$ cat config.mk
export PLATFORM = asap7
export DESIGN_NAME = vertex_scheduler
export DESIGN_NICKNAME = d
export VERILOG_FILES = /design/src/rtl/vertex_scheduler_pkg.sv /design/src/rtl/vertex_scheduler_fetch_delay.sv /design/src/rtl/vertex_scheduler.sv
export SDC_FILE = /design/constraint.sdc
export NUM_CORES = 1
export LEC_CHECK = 0
export BUFFER_PORTS_ARGS = -buffer_cell BUFx2_ASAP7_75t_R
export CORE_ASPECT_RATIO = 1.4
export CORE_MARGIN = 2
export CORE_UTILIZATION = 30
export CORNER = TC
export DETAILED_ROUTE_END_ITERATION = 16
export HOLD_SLACK_MARGIN = 3.0
export PLACE_DENSITY = 0.54
export SETUP_SLACK_MARGIN = 5.0
export SLEW_MARGIN = 30
export SYNTH_ARGS = -nofsm -noshare
export SYNTH_HDL_FRONTEND = slang
export SYNTH_SLANG_ARGS = --single-unit
$ cat constraint.sdc
# times in ps, capacitances in fF
create_clock -name clk -period 450 [get_ports clk]
set_input_delay 45 -clock clk [delete_from_list [all_inputs] [get_ports clk]]
set_output_delay 45 -clock clk [all_outputs]
set_load 2 [all_outputs]
$ cat src/rtl/vertex_scheduler_pkg.sv
// Shared types for the vertex scheduler: half-float vectors, raster points,
// FSM states and the f16 constants used as reset configuration.
package vertex_scheduler_pkg;

  typedef logic [15:0] f16;

  typedef struct packed {
    f16 x;
    f16 y;
  } vec2_f16;

  typedef struct packed {
    f16 x;
    f16 y;
    f16 z;
  } vec3_f16;

  typedef struct packed {
    logic signed [12:0] x;
    logic signed [12:0] y;
    logic signed [12:0] z;
  } vec3_i13;

  typedef enum logic [2:0] {
    IDLE,
    CONFIG,
    ISSUE,
    DRAIN,
    DONE
  } state_e;

  localparam f16 F16_ONE         = 16'h3C00;
  localparam f16 F16_TWO         = 16'h4000;
  localparam f16 F16_FIVE_TWELVE = 16'h6000;

endpackage

$ cat src/rtl/vertex_scheduler_fetch_delay.sv
// Tracks outstanding vertex-memory reads: a valid shift register marks the
// cycle the memory data arrives, and the data is forwarded only in that cycle.
module vertex_fetch_delay #(
  parameter int RD_LATENCY = 2,
  parameter int W          = 48
) (
  input  logic         clk,
  input  logic         rst,
  input  logic         in_valid,
  input  logic [W-1:0] in_data,
  output logic         out_valid,
  output logic [W-1:0] out_data,
  output logic         pending
);

  logic [RD_LATENCY-1:0] vld_q, vld_d;

  always_comb begin
    vld_d = (vld_q << 1) | RD_LATENCY'(in_valid);
  end

  always_ff @(posedge clk or negedge rst) begin
    if (!rst) begin
      vld_q <= '0;
    end else begin
      vld_q <= vld_d;
    end
  end

  // Memory data is only meaningful in the arrival cycle; zero it otherwise.
  assign out_valid = vld_q[RD_LATENCY-1];
  assign out_data  = out_valid ? in_data : '0;
  assign pending   = |vld_q;

endmodule

$ cat src/rtl/vertex_scheduler.sv
// Batch vertex scheduler: fetches N vertices under an in-flight credit limit,
// feeds them to the projection pipeline and writes returned raster points in order.
module vertex_scheduler
  import vertex_scheduler_pkg::*;
#(
  parameter int MAX_INFLIGHT = 8,
  parameter int RD_LATENCY   = 2,
  parameter int ADDR_W       = 16
) (
  input  logic              clk,
  input  logic              rst,
  input  logic              start,
  input  logic [ADDR_W-1:0] vertex_count,
  input  logic              stall,
  input  f16                cfg_near_clip,
  input  vec2_f16           cfg_canvas,
  input  vec2_f16           cfg_image,
  output f16                cam_near_clip,
  output vec2_f16           canvas_dimensions,
  output vec2_f16           image_dimensions,
  output logic              vtx_rd_en,
  output logic [ADDR_W-1:0] vtx_rd_addr,
  input  vec3_f16           vtx_rd_data,
  output vec3_f16           vertex_3d,
  output logic              vertex_3d_valid,
  input  vec3_i13           rast_pt,
  input  logic              rast_pt_valid,
  output logic              out_wr_en,
  output logic [ADDR_W-1:0] out_wr_addr,
  output vec3_i13           out_wr_data,
  output logic              busy,
  output logic              done,
  output logic              error,
  output state_e            dbg_state
);

  localparam logic [ADDR_W-1:0] MAX_INF = ADDR_W'(MAX_INFLIGHT);
  localparam logic [ADDR_W-1:0] ONE_A   = ADDR_W'(1);

  state_e            state_q, state_d;
  logic [ADDR_W-1:0] n_q, n_d;
  logic [ADDR_W-1:0] issued_q, issued_d;
  logic [ADDR_W-1:0] returned_q, returned_d;
  logic [ADDR_W-1:0] inflight_q, inflight_d;
  logic              error_q, error_d;
  f16                near_q, near_d;
  vec2_f16           canvas_q, canvas_d;
  vec2_f16           image_q, image_d;

  logic issue, ret_ok, stray, fetch_pending;

  // Valid/ready contract: a read issues only with a free credit and no stall;
  // a return is always accepted, and one arriving with no credit out is a protocol error.
  always_comb begin
    issue  = (state_q == ISSUE) && (issued_q < n_q) && (inflight_q < MAX_INF) && !stall;
    ret_ok = rast_pt_valid && (inflight_q != '0);
    stray  = rast_pt_valid && (inflight_q == '0);
  end

  always_comb begin
    state_d    = state_q;
    n_d        = n_q;
    issued_d   = issued_q;
    returned_d = returned_q;
    inflight_d = inflight_q;
    error_d    = error_q;
    near_d     = near_q;
    canvas_d   = canvas_q;
    image_d    = image_q;

    case (state_q)
      IDLE: begin
        // Captured on the start edge so they are already stable during CONFIG.
        if (start) begin
          state_d  = CONFIG;
          n_d      = vertex_count;
          near_d   = cfg_near_clip;
          canvas_d = cfg_canvas;
          image_d  = cfg_image;
        end
      end
      CONFIG: begin
        state_d = (n_q == '0) ? DONE : ISSUE;
      end
      ISSUE: begin
        if (issue && (issued_q + ONE_A == n_q)) begin
          state_d = DRAIN;
        end
      end
      DRAIN: begin
        if ((inflight_q == '0) && !fetch_pending) begin
          state_d = DONE;
        end
      end
      DONE: begin
        state_d = IDLE;
      end
      default: begin
        state_d = IDLE;
      end
    endcase

    if (state_q == CONFIG) begin
      issued_d   = '0;
      returned_d = '0;
      inflight_d = '0;
      error_d    = 1'b0;
    end else begin
      issued_d   = issued_q + ADDR_W'(issue);
      returned_d = returned_q + ADDR_W'(ret_ok);
      inflight_d = inflight_q + ADDR_W'(issue) - ADDR_W'(ret_ok);
    end

    if (stray) begin
      error_d = 1'b1;
    end
  end

  always_ff @(posedge clk or negedge rst) begin
    if (!rst) begin
      state_q    <= IDLE;
      n_q        <= '0;
      issued_q   <= '0;
      returned_q <= '0;
      inflight_q <= '0;
      error_q    <= 1'b0;
      near_q     <= F16_ONE;
      canvas_q   <= '{x: F16_TWO, y: F16_TWO};
      image_q    <= '{x: F16_FIVE_TWELVE, y: F16_FIVE_TWELVE};
    end else begin
      state_q    <= state_d;
      n_q        <= n_d;
      issued_q   <= issued_d;
      returned_q <= returned_d;
      inflight_q <= inflight_d;
      error_q    <= error_d;
      near_q     <= near_d;
      canvas_q   <= canvas_d;
      image_q    <= image_d;
    end
  end

  vertex_fetch_delay #(
    .RD_LATENCY(RD_LATENCY),
    .W         ($bits(vec3_f16))
  ) u_fetch_delay (
    .clk      (clk),
    .rst      (rst),
    .in_valid (issue),
    .in_data  (vtx_rd_data),
    .out_valid(vertex_3d_valid),
    .out_data (vertex_3d),
    .pending  (fetch_pending)
  );

  assign vtx_rd_en         = issue;
  assign vtx_rd_addr       = issued_q;
  assign out_wr_en         = ret_ok;
  assign out_wr_addr       = returned_q;
  assign out_wr_data       = ret_ok ? rast_pt : '0;
  assign cam_near_clip     = near_q;
  assign canvas_dimensions = canvas_q;
  assign image_dimensions  = image_q;
  assign busy              = (state_q == CONFIG) || (state_q == ISSUE) || (state_q == DRAIN);
  assign done              = (state_q == DONE);
  assign error             = error_q;
  assign dbg_state         = state_q;

endmodule

* Word level (Yosys, flattened, before mapping)
Index checks and enable logic that the tools add are counted.
** Storage, ports and cells
- Register bits :: 150
- Input bits :: 188
- Output and inout bits :: 208
- Logic and storage cells :: 59
** Cells by class
- Add/subtract/negate cells :: 5
- Magnitude comparators :: 2
- Equal/unequal tests :: 8
- Mux-type cells :: 12
- Bitwise operators :: 1
- Reduce and logical (&&, ||, !) cells :: 19
** Operators with widths (count)
- $add 16x1->16 :: 3
- $mux 16 :: 3
- $mux 48 :: 1
- $mux 39 :: 1
- $logic_not 16->1 :: 2
- $add 16x1->16 const B :: 1
- $eq 16x16->1 :: 1
- $lt 16x16->1 :: 1
- $lt 16x4->1 const B :: 1
- $reduce_bool 16->1 :: 1
- $sub 16x1->16 :: 1
- $mux 3 :: 4
- $pmux 3 s4 :: 1
- $logic_and 1x1->1 :: 7
- $eq 3x2->1 const B :: 2
- $ne 2x2->1 const B :: 2
- $eq 3x1->1 const B :: 1
- $eq 3x3->1 const B :: 1
- $logic_not 3->1 :: 1
- $reduce_and 3->1 :: 1
- $logic_not 1->1 :: 2
- $logic_or 1x1->1 :: 2
- $mux 1 :: 2
- $ne 2x1->1 const B :: 1
- 4 further kinds :: 4

* Depth between registers and ports, before layout
Gate-level depths: netlist of the first run.
- Depth after elaboration :: 7
- Gate-level depth with buffers :: 11
- Depth with buffers taken out :: 9

* Modules after synthesis
A second synthesis of the first run with hierarchy kept.
** Second synthesis, totals
- Cell total of the unflattened synthesis :: 928
- Area total of the unflattened synthesis :: 125.927 sq um
** Modules (own cells, without submodules)
- vertex_scheduler :: instances 1, cells an instance 869, area an instance 119.308 sq um
- vertex_fetch_delay :: instances 1, cells an instance 59, area an instance 6.619 sq um

* Worst setup path after synthesis of the first run
OpenSTA, ideal clock, no wires.
- Kind :: register to register
- Start point :: register issued_q[1] (netlist: vtx_rd_addr[1])
- End point :: register state_q[0] (netlist: dbg_state[0])
- Setup time :: 8.4 ps
- Arrival :: 446.4 ps
- Slack :: -4.8 ps
- Stages on the path, launching flop included :: 12
- Path buffers :: 2
- Clock period less this slack :: 454.8 ps
- Cell sequence :: DFFASRHQNx1 -> BUFx6f -> OR5x1 -> OR3x1 -> OR5x1 -> BUFx3 -> OR4x1 -> OR2x2 -> XNOR2x1 -> OA211x2 -> AO32x1 -> AO21x2
** On the way
- Cells in the longest elaborated chain, start to end :: 7
** RTL lines
- from (decl) :: RTL line vertex_scheduler.sv:42 : logic [ADDR_W-1:0] issued_q, issued_d;
- from (signal assigned) :: RTL line vertex_scheduler.sv:133 : issued_q <= issued_d;
- parallel branches: the longest is 4 deep, another holds $add 16x1->16
- $logic_and 1x1->1 (*) :: RTL line vertex_scheduler.sv:86 : if (issue && (issued_q + ONE_A == n_q)) begin
- $ne 2x1->1 (no line) (*)
- $reduce_and 3->1 (no line) (*)
- to (signal assigned) :: RTL line vertex_scheduler.sv:131 : state_q <= state_d;
- to (decl) :: RTL line vertex_scheduler.sv:40 : state_e state_q, state_d;
Every way passes the cells marked *.
A chain may end at the register's enable or synchronous reset.

* Final worst setup path of the first run
- Start point :: register issued_q[0] (netlist: vtx_rd_addr[0])
- End point :: register state_q[0] (netlist: dbg_state[0])
Same word-level chain as after synthesis.

==> qor.yml, run 1 <==
dp_hpwl_um: 3190
hold_ws_ps: 7.85
synthesis.instances: 945
worst-slew-pin-transition_ps: 204
yosysUniqueCellTypes: 35
static-leakage-power_nw: 148
max_freq_mhz: 2330
floorplan.rows: 89
cts.sink_count: 150
drtPass1Iterations: 6
finalPower_mw: 2.20
finalWorstPathRequiredPeriod_ps: 429
synth_flop_cell: "DFFASRHQNx1"
floorplan.initialDensity_pct: 30.5
commonest_cells_after_routing_fill_and_taps_aside: "499 x BUFx2, 207 x AND2x2, 150 x DFFASRHQNx1, 150 x TIEHIx1, 144 x INVx1"
clock_latency_ps: 80
number_of_cells_on_the_worst_hold_path: 3
instances_no_fill: 1787
powerDensity_mw_per_mm2: 12000
min_period_over_period_pct: 95.4
layout-area-overhead-vs-synth_pct: 44.1
vdd_drop_max_mv: 3.57
syn_avg_cell_area_sq_um: 0.134
worst-path-max-fanout: 6
hold_viol_final: 0
die_x_um: 21.4
post_cts.repair.setup_buffers: 0
grt-ovfl-total: 0
basic_gate_share_of_the_synthesized_area_counting_and_or_nand_and_nor_cells_pct: 26.7
reg2reg_depth: 9
clockBufferDepth: 2
critical_path_at_ps: 498
layout_setup_ws_ps: 20.6
layout-drive-gt1-share_pct: 54.1
layout.filler_cells: 2179
drtIter0Drc: 287
postSynthRegisterBits: 150
report.final.setup_viol: 0
detailroute.via_count: 10900
fin_tns_setup_ps: 0
grt_pass1_vias: 10300
die-area_sq_um: 604
share_of_async_settable_or_async_resettable_flops_after_synthesis_pct: 100
maxCapViolCount: 0
critical_path_required_ps: 518
route.layer.m2.wl_um: 1400
maxSlewViolCount: 0
clock_tree.htree_level_count: 4
yosysWarnings: 1
wl_per_cell_um: 2.24
finalNetCount: 1784
numPortBuffers: 395
floorplan.core_area_sq_um: 415
clock_input_transition_at_the_sequential_cells_of_the_worst_setup_and_hold_paths_ps: 13
detailroute.wirelength.m4_um: 578
routabilityCongestion: 0.560
setup.worst_path.class: "reg -> reg"
fp.dieH_um: 28.3
clock-skew-final_ps: 7.59
final_common_cell: "BUFx2"
detailedPlace.worstSlack_ps: 24.9
place.detailed.instances: 1649
drt_drc_violations_left: 0
ios: 396
slew-limit-headroom_pct: 36.3
drt-vias-per-instance: 6.08
cts_root_buffer: "BUFx8"
post_dp_cell_area_sq_um: 166
yosysSeqAreaShare_pct: 44.9
area_fraction_in_compound_gates_after_synthesis_pct: 13.8
topRoutingLayerUsed: "M5"
total_wire_length_um: 3990
pin_count_of_the_biggest_net_entering_global_routing: 103
setup.worst_path.start_class: "flip-flop"
critical_path.endpoint_type: "flip-flop"
synth_comb_area_leader: "simple AND/OR/NAND/NOR gates"
grt.total_usage_pct: 7.86
syn_area_sq_um: 127
synth-adder-area-share_pct: 0.207
grt_pass1_wl_um: 6010
post-route-cell-area_sq_um: 182
numCtsBuffers: 17
grt_setup_unrepaired: "no"
cts_tree: "built"
post-route-util_pct: 43.9
insertedDiodeCount: 0
detailroute.wirelength.m3_um: 1780
min_path_type: "in -> reg"
synthXorXnorAreaFrac_pct: 6.22
antenna_left: 0
outcome: "complete, no violations"
-- worst max-delay path, cell delays in order (launching register included) --
cell and delay, ps:
DFFASRHQNx1 60, OR5x1 70, OR3x1 49, OR5x1 48
OR4x1 48, OR2x2 32, XNOR2x1 20, OA211x2 37
AO32x1 30, AO21x2 24
-- where the power goes --
group | leakage (nW) | switching (mW) | total, mW | internal [mW]
Sequential | 24.5 | 0.0800 | 0.649 | 0.569
Combinational | 113 | 0.526 | 1.06 | 0.535
Clock | 10.6 | 0.201 | 0.486 | 0.284
Total | 148 | 0.807 | 2.20 | 1.39
-- cell usage after synthesis, types with 8 or more instances --
library cell  number  area [sq um]
AND2x2           207          18.1
AND3x1            38          3.32
AND4x1            18          1.84
AND5x1             8         0.933
AO21x1           108          9.45
BUFx2             51          3.72
DFFASRHQNx1      150          56.9
INVx1            144          6.30
NAND2x1           29          2.54
NOR2x1            20          1.75
OA211x2            8         0.933
OA21x2            14          1.43
OAI21x1           14          1.63
OR2x2             16          1.40
OR3x1             19          1.66
OR4x1             11          1.12
XNOR2x2           42          6.74
-- path summary, 6_finish.rpt --
path	slack, ps	end	from
max	21	dbg_state[0]$_DFFE_PN0P_	vtx_rd_addr[0]$_DFF_PN0_
min	8	n_q[10]$_DFFE_PN0P_	vertex_count[10]
max reg2reg	21	dbg_state[0]$_DFFE_PN0P_	vtx_rd_addr[0]$_DFF_PN0_
min reg2reg	52	u_fetch_delay.vld_q[1]$_DFF_PN0_	u_fetch_delay.vld_q[0]$_DFF_PN0_
max in group asynchronous	286	canvas_dimensions[0]$_DFFE_PN0P_	rst
min in group asynchronous	12	vtx_rd_addr[5]$_DFF_PN0_	rst
-- kinds of logic after synthesis --
family | count (synthesis)
AOI/OAI and AO/OA | 172
xor gates and xnor gates | 49
adders and majority gates | 2
buffers and inverters | 197
DFF | 150
other | 1
and+or+nand+nor | 374
-- layout make-up --
cell class	instances	area [sq um]	area share, %
Multi-Input combinational cell	597	59.4	32.6
Tap cell	178	5.19	2.85
Timing Repair Buffer	536	40.2	22.0
Clock buffer	19	5.66	3.10
Clock inverter	13	2.23	1.22
Tie cell	150	6.56	3.60
Sequential cell	150	56.9	31.2
Inverter	144	6.30	3.45
-- repair_timing --
action	4_1_cts	5_1_grt
setup endpoints to repair	0	40
hold endpoints to repair	121	27
hold buffers	101	4
gates resized for setup	0	4
-- layer usage --
layer / vias up / track usage [%]
M7: - / 0
M6: 0 / 0
M5: 0 / 2.50
M4: 182 / 5.53
M3: 729 / 15.1
M2: 5790 / 15.6
M1: 4164 / -
-- state kept, by name (all words and copies together) (netlist names) --
name and cells:
canvas_dimensions 32, image_dimensions 32, cam_near_clip 16, inflight_q 16, n_q 16, out_wr_addr 16, vtx_rd_addr 16, dbg_state 3
u_fetch_delay.vld_q 2, error 1
Power figures use the tool's default switching activity.
==> inputs of run 2 (changes only) <==
PLACE_DENSITY = 0.52   (was 0.54)
clock period = 530 ps   (was 450 ps; I/O delays follow)
==> run 2 against run 1 <==
Utilization decreased by 2.3 points. Sequential power decreased by 12%. Final cell count decreased by 6.5%. Sequential cell count unchanged. Count of clock-buffer cells in the layout increased by 6. Via count decreased by 5.7%. Critical path depth decreased by 3. Critical endpoint is now out_wr_data[18].
==> qor.yml, run 2 (synthesis gave the netlist of run 1 again) <==
worst-slew-pin-transition_ps: 177  # -26.5 ps
grt_pass1_vias: 9607  # -6.7%
instances_no_fill: 1671  # -6.5%
grt-ovfl-total: 0  # unchanged
fp.dieH_um: 28.3  # unchanged
maxSlewViolCount: 0  # unchanged
worst-path-max-fanout: 42  # +36
critical_path.endpoint_type: "output port"
cts_root_buffer: "BUFx8"
r2r_setup_slack_ps: 59  # +39 ps
floorplan.rows: 89  # unchanged
routabilityCongestion: 0.560  # unchanged
netSwitchingPower_mw: 0.653  # -19%
post-route-cell-area_sq_um: 173  # -5.2%
cts.sink_count: 150  # unchanged
crit-reg2reg-launch: "inflight_q[6]$_DFF_PN0_"
hold_viol_final: 0  # unchanged
drt_drc_violations_left: 0  # unchanged
post_dp_cell_area_sq_um: 165  # -0.78%
hold_path_startpoint: "rast_pt_valid"
outcome: "complete, no violations"
comb_power_share_pct: 46.5  # -1.8 points
final_common_cell: "BUFx2"
min_period_over_period_pct: 88.9
commonest_cells_after_routing_fill_and_taps_aside: "404 x BUFx2, 207 x AND2x2, 150 x DFFASRHQNx1, 150 x TIEHIx1, 143 x INVx1"
route.layer.m2.wl_um: 1320  # -6.0%
min_path_type: "in -> reg"
powerDensity_mw_per_mm2: 10600  # -12%
hold_ws_ps: 5.91  # -1.94 ps
holdPathEnd: "error$_DFFE_PN0P_"
static-leakage-power_nw: 139  # -6.3%
drtIter0Drc: 152  # -47%
critical_path_required_ps: 477  # -41 ps
drt-vias-per-instance: 6.13  # +0.81%
detailroute.wirelength.m3_um: 1710  # -4.1%
floorplan.initialDensity_pct: 30.5  # unchanged
grt.total_usage_pct: 7.65  # -0.20 points
dp_hpwl_um: 3230  # +1.3%
antenna_left: 0  # unchanged
power_frac_clock_pct: 22.6  # +0.5 points
wl_per_cell_um: 2.35  # +5.0%
pin_count_of_the_biggest_net_entering_global_routing: 57  # -45%
number_of_cells_on_the_worst_hold_path: 2  # -1
critical_path.reg2reg.endpoint: "out_wr_addr[14]$_DFF_PN0_"
finalWorstPathRequiredPeriod_ps: 471
maxCapViolCount: 0  # unchanged
clock_input_transition_at_the_sequential_cells_of_the_worst_setup_and_hold_paths_ps: 13  # about the same
regArea_sq_um: 56.9  # unchanged
ios: 396  # unchanged
clock_tree.htree_level_count: 4  # unchanged
cts_tree: "built"
report.final.setup_viol: 0  # unchanged
die-area_sq_um: 604  # unchanged
setup.worst_path.start_class: "flip-flop"
grt_setup_unrepaired: "no"
detailroute.via_count: 10200  # -5.7%
switching_share_pct: 35.5  # -1.3 points
clock_latency_ps: 79  # about the same
layout-area-overhead-vs-synth_pct: 36.6
layout_setup_ws_ps: 58.7  # +38.1 ps
place.detailed.instances: 1632  # -1.0%
max_freq_mhz: 2120
layout.filler_cells: 2250  # +3.3%
floorplan.core_area_sq_um: 415  # unchanged
drtPass1Iterations: 4  # -2
detailedPlace.worstSlack_ps: 69.3  # +44.4 ps
multi_input_area_sq_um: 59.4  # unchanged
critical_path_at_ps: 418  # -79 ps
pwr-share-seq_pct: 30.9  # +1.3 points
total_wire_length_um: 3920  # -1.8%
cell_internal_pwr_mw: 1.19  # -15%
clockBufferDepth: 2  # unchanged
clock-skew-final_ps: 6.98  # -0.616 ps
finalNetCount: 1670  # -6.4%
vdd_drop_max_mv: 3.08  # -14%
reg2reg_depth: 9  # unchanged
layout-drive-gt1-share_pct: 50.6  # -3.5 points
insertedDiodeCount: 0  # unchanged
die_x_um: 21.4  # unchanged
slew-limit-headroom_pct: 44.6  # +8.3 points
setup.worst_path.class: "reg -> out"
fin_tns_setup_ps: 0  # unchanged
numCtsBuffers: 17  # unchanged
detailroute.wirelength.m4_um: 625  # +8.1%
numPortBuffers: 395  # unchanged
grt_pass1_wl_um: 5780  # -3.8%
run 2: cell types whose count changed in the layout (fill, tap and decap cells not counted), moves of 2 or more:
cell          previous run  this run
BUFx8                    3         5
BUFx6f                   3         7
BUFx3                   31        11
BUFx2                  499       404
CKINVDCx6p67             2         0
BUFx10                   1         3
CKINVDCx5p33             2         0
INVx6                    3         0
run 2: worst max path at each step:
stage                              from                   endpoint  slack, ps
6_report        inflight_q[8]$_DFF_PN0_            out_wr_data[18]         59
5_1_grt         inflight_q[8]$_DFF_PN0_            out_wr_data[33]         43
4_1_cts         inflight_q[8]$_DFF_PN0_            out_wr_data[18]         56
3_5_place_dp    inflight_q[6]$_DFF_PN0_  out_wr_addr[14]$_DFF_PN0_         69
3_3_place_gp    inflight_q[6]$_DFF_PN0_  out_wr_addr[14]$_DFF_PN0_         72
2_1_floorplan  vtx_rd_addr[1]$_DFF_PN0_   dbg_state[0]$_DFFE_PN0P_         75
run 2: layer usage:
layer	track usage (%)	part of all wire [%]	vias up
M3	14.4	44	669
M1	-	-	3932
M4	6.10	16	192
M5	3.12	6.9	2
M2	14.3	34	5447
M7	0	0	-
M6	0	0	0
run 2: power groups by stage:
stage | sequential [mW] | combinational, mW | clock (mW)
after floorplan | 0.554 | 0.648 | 0
after global placement | 0.574 | 0.859 | 0
after detailed placement | 0.575 | 0.861 | 0
after CTS | 0.570 | 0.866 | 0.421
after global routing | 0.578 | 0.902 | 0.433
final | 0.569 | 0.854 | 0.415
run 2: area by class of cell:
cell class | instances | share of cell area [%]
multi-input cells | 597 | 34.3
tie cells | 150 | 3.80
clock inverters | 5 | 0.245
repair buffers | 422 | 18.2
well taps | 178 | 3.00
clock buffers | 25 | 3.87
flip-flops and latches | 150 | 32.9
inverters | 144 | 3.65
run 2: per-stage QoR:
stage | power (mW) | util, %
floorplan | 1.20 | -
global placement | 1.43 | 39.7
detailed placement | 1.44 | 39.8
CTS | 1.86 | 41.6
global route | 1.91 | 41.6
finish | 1.84 | 41.6
run 2: what timing repair did:
action / CTS / global route
setup endpoints to repair: 0 / 0
setup buffers: 0 / 0
hold endpoints to repair: 14 / 0
hold buffers: 9 / 0
resized for setup: 0 / 0
run 2: worst max-delay path, cell delays in order, from the launching register on:
cell         delay (ps)
DFFASRHQNx1          82
AND5x1               51
AND5x1               54
NOR2x1               32
BUFx3                50
AND2x2               38
BUFx2                22
==> inputs of run 3 (changes only) <==
CORE_MARGIN = 1.2   (was 2)
==> run 3 against run 2 <==
Final cell count is 0.78% higher. Maximum frequency is 0.30% lower. Wire length is 6.8% lower. Global-route usage is 0.54 points higher. Count of clock-buffer cells in the layout is 5 lower. Critical path depth stayed put. Largest cell class unchanged.
==> qor.yml, run 3 (synthesis gave the netlist of run 1 again) <==
outcome: "complete, no violations"
layout-drive-gt1-share_pct: 51.0  # +0.43 points
min_path_type: "in -> reg"
static-leakage-power_nw: 141  # +2.0%
post_cts.repair.setup_buffers: 0  # unchanged
path_cells: "AND4x1 > AND5x1 > NOR2x1 > BUFx3 > AND2x2 > BUFx2"
drt-vias-per-instance: 6.09  # -0.64%
antenna_left: 0  # unchanged
worst-slew-pin-transition_ps: 177  # -0.574 ps
detailroute.via_count: 10300  # +0.14%
pin_count_of_the_biggest_net_entering_global_routing: 83  # +46%
wl_per_cell_um: 2.17  # -7.5%
floorplan.initialDensity_pct: 30.5  # unchanged
min_period_over_period_pct: 89.2  # +0.27 points
die_x_um: 19.8  # -7.5%
slew-limit-headroom_pct: 44.8  # +0.18 points
worst_path_max_delay_cell: "DFFASRHQNx1"
critical_path.endpoint_type: "output port"
drtPass1Iterations: 4  # unchanged
maxSlewViolCount: 0  # unchanged
drt_drc_violations_left: 0  # unchanged
clock_input_transition_at_the_sequential_cells_of_the_worst_setup_and_hold_paths_ps: 15  # +2 ps
die-area_sq_um: 527  # -13%
fp.dieH_um: 26.7  # -5.7%
m3_usage_pct: 15.4  # +0.98 points
maxCapViolCount: 0  # unchanged
grt_pass1_wl_um: 5410  # -6.4%
grt_pass1_vias: 9758  # +1.6%
routabilityCongestion: 0.572  # +2.0%
drtIter0Drc: 160  # +5.3%
floorplan.rows: 89  # unchanged
hold_viol_final: 0  # unchanged
floorplan.core_area_sq_um: 415  # unchanged
finalNetCount: 1681  # +0.66%
grt-ovfl-total: 0  # unchanged
hold_ws_ps: 9.32  # +3.41 ps
setup.worst_path.start_class: "flip-flop"
critical_path_required_ps: 477  # about the same
max_freq_mhz: 2120  # -0.30%
clock_tree.htree_level_count: 4  # unchanged
timing.critical_path.slowest_cell_delay_ps: 84  # +2 ps
report.final.setup_viol: 0  # unchanged
cpLargestDelayFamily: "simple AND/OR/NAND/NOR gates"
numPortBuffers: 395  # unchanged
ios: 396  # unchanged
dp_hpwl_um: 2990  # -7.5%
cts_root_buffer: "BUFx8"
clockBufferDepth: 2  # unchanged
cts_repair_resizes: 0  # unchanged
final_common_cell: "BUFx2"
total_wire_length_um: 3660  # -6.8%
cts_tree: "built"
clock-skew-final_ps: 6.55  # -0.431 ps
path_buf_inv: 2  # unchanged
worst-path-max-fanout: 42  # unchanged
fin_tns_setup_ps: 0  # unchanged
finalWorstPathRequiredPeriod_ps: 473  # +1.42 ps
setup.worst_path.class: "reg -> out"
vdd_drop_max_mv: 4.10  # +33%
globalRoute.busiestLayer: "M2"
numCtsBuffers: 17  # unchanged
grt.m4_usage_pct: 5.36  # -0.74 points
clock_latency_ps: 79  # about the same
cts.sink_count: 150  # unchanged
insertedDiodeCount: 0  # unchanged
grt.total_usage_pct: 8.20  # +0.54 points
critical_path_at_ps: 420  # about the same
powerDensity_mw_per_mm2: 10500  # -1.4%
grtUsagem2_pct: 16.9  # +2.6 points
layout-area-overhead-vs-synth_pct: 38.4
grt_setup_unrepaired: "no"
commonest_cells_after_routing_fill_and_taps_aside: "406 x BUFx2, 207 x AND2x2, 150 x DFFASRHQNx1, 150 x TIEHIx1, 143 x INVx1"
-- run 3: cell types whose count changed in the layout (fill, tap and decap cells not counted), sizes merged --
cell	delta
BUF	+6
CKINVDC	+3
INV	+4
-- run 3: final cells by class --
class / count / area [sq um]
clock buffer: 20 / 5.73
clock inverter: 12 / 1.75
fill: 2236 / 240
inverter: 144 / 6.31
multi-input combinational: 597 / 59.4
sequential: 150 / 56.9
tap: 178 / 5.19
tie: 150 / 6.56
timing repair buffer: 433 / 33.3
-- run 3: metrics by stage --
stage          worst slack, ps  total power [mW]  instances  util, %  cell area, sq um
2_1_floorplan             75.2              1.20       1094        -               133
4_1_cts                   56.7              1.85       1681     42.0               174
6_report                  57.3              1.84       1684     42.2               175
3_5_place_dp              75.5              1.44       1639     40.0               166
5_1_grt                   41.0              1.91       1684     42.2               175
3_3_place_gp              78.4              1.43       1635     39.8               165
-- run 3: worst paths after layout --
check | from | endpoint | slack, ps | cells after the start
worst max-delay path | inflight_q[1]$_DFF_PN0_ | out_wr_data[37] | 57 | 6
worst max register to register | vtx_rd_addr[4]$_DFF_PN0_ | dbg_state[0]$_DFFE_PN0P_ | 68 | 9
worst min-delay path | cfg_near_clip[5] | cam_near_clip[5]$_DFFE_PN0P_ | 9 | 3
worst min register to register | u_fetch_delay.vld_q[0]$_DFF_PN0_ | u_fetch_delay.vld_q[1]$_DFF_PN0_ | 48 | 1
min in group asynchronous | rst | n_q[1]$_DFFE_PN0P_ | 17 | 3
max in group asynchronous | rst | vtx_rd_addr[13]$_DFF_PN0_ | 426 | 4
-- run 3: timing repair --
action / 4_1_cts / 5_1_grt
hold buffers: 10 / 1
setup endpoints to repair: 0 / 0
endpoints found under the hold margin: 19 / 1
-- run 3: per-layer routing --
| layer | part of all wire, % | wire (um) | vias to the layer above |
|---|---|---|---|
| M2 | 36 | 1310 | 5450 |
| M6 | 0 | 0 | 0 |
| M5 | 5.8 | 211 | 0 |
| M4 | 15 | 537 | 189 |
| M1 | - | - | 3956 |
| M3 | 44 | 1600 | 661 |
| M7 | 0 | 0 | - |
-- run 3: power breakdown --
group	total, mW	switching, mW	internal (mW)
logic	0.872	0.424	0.447
clock network	0.401	0.162	0.239
registers	0.564	0.0800	0.484
-- run 3: worst reg2reg max path, stage delays in order (launching register included) --
cell         delay, ps
DFFASRHQNx1         83
OR5x1               70
OR3x1               48
OR5x1               57
OR4x1               50
OR2x2               32
XNOR2x1             21
OA211x2             37
AO32x1              30
AO21x2              24
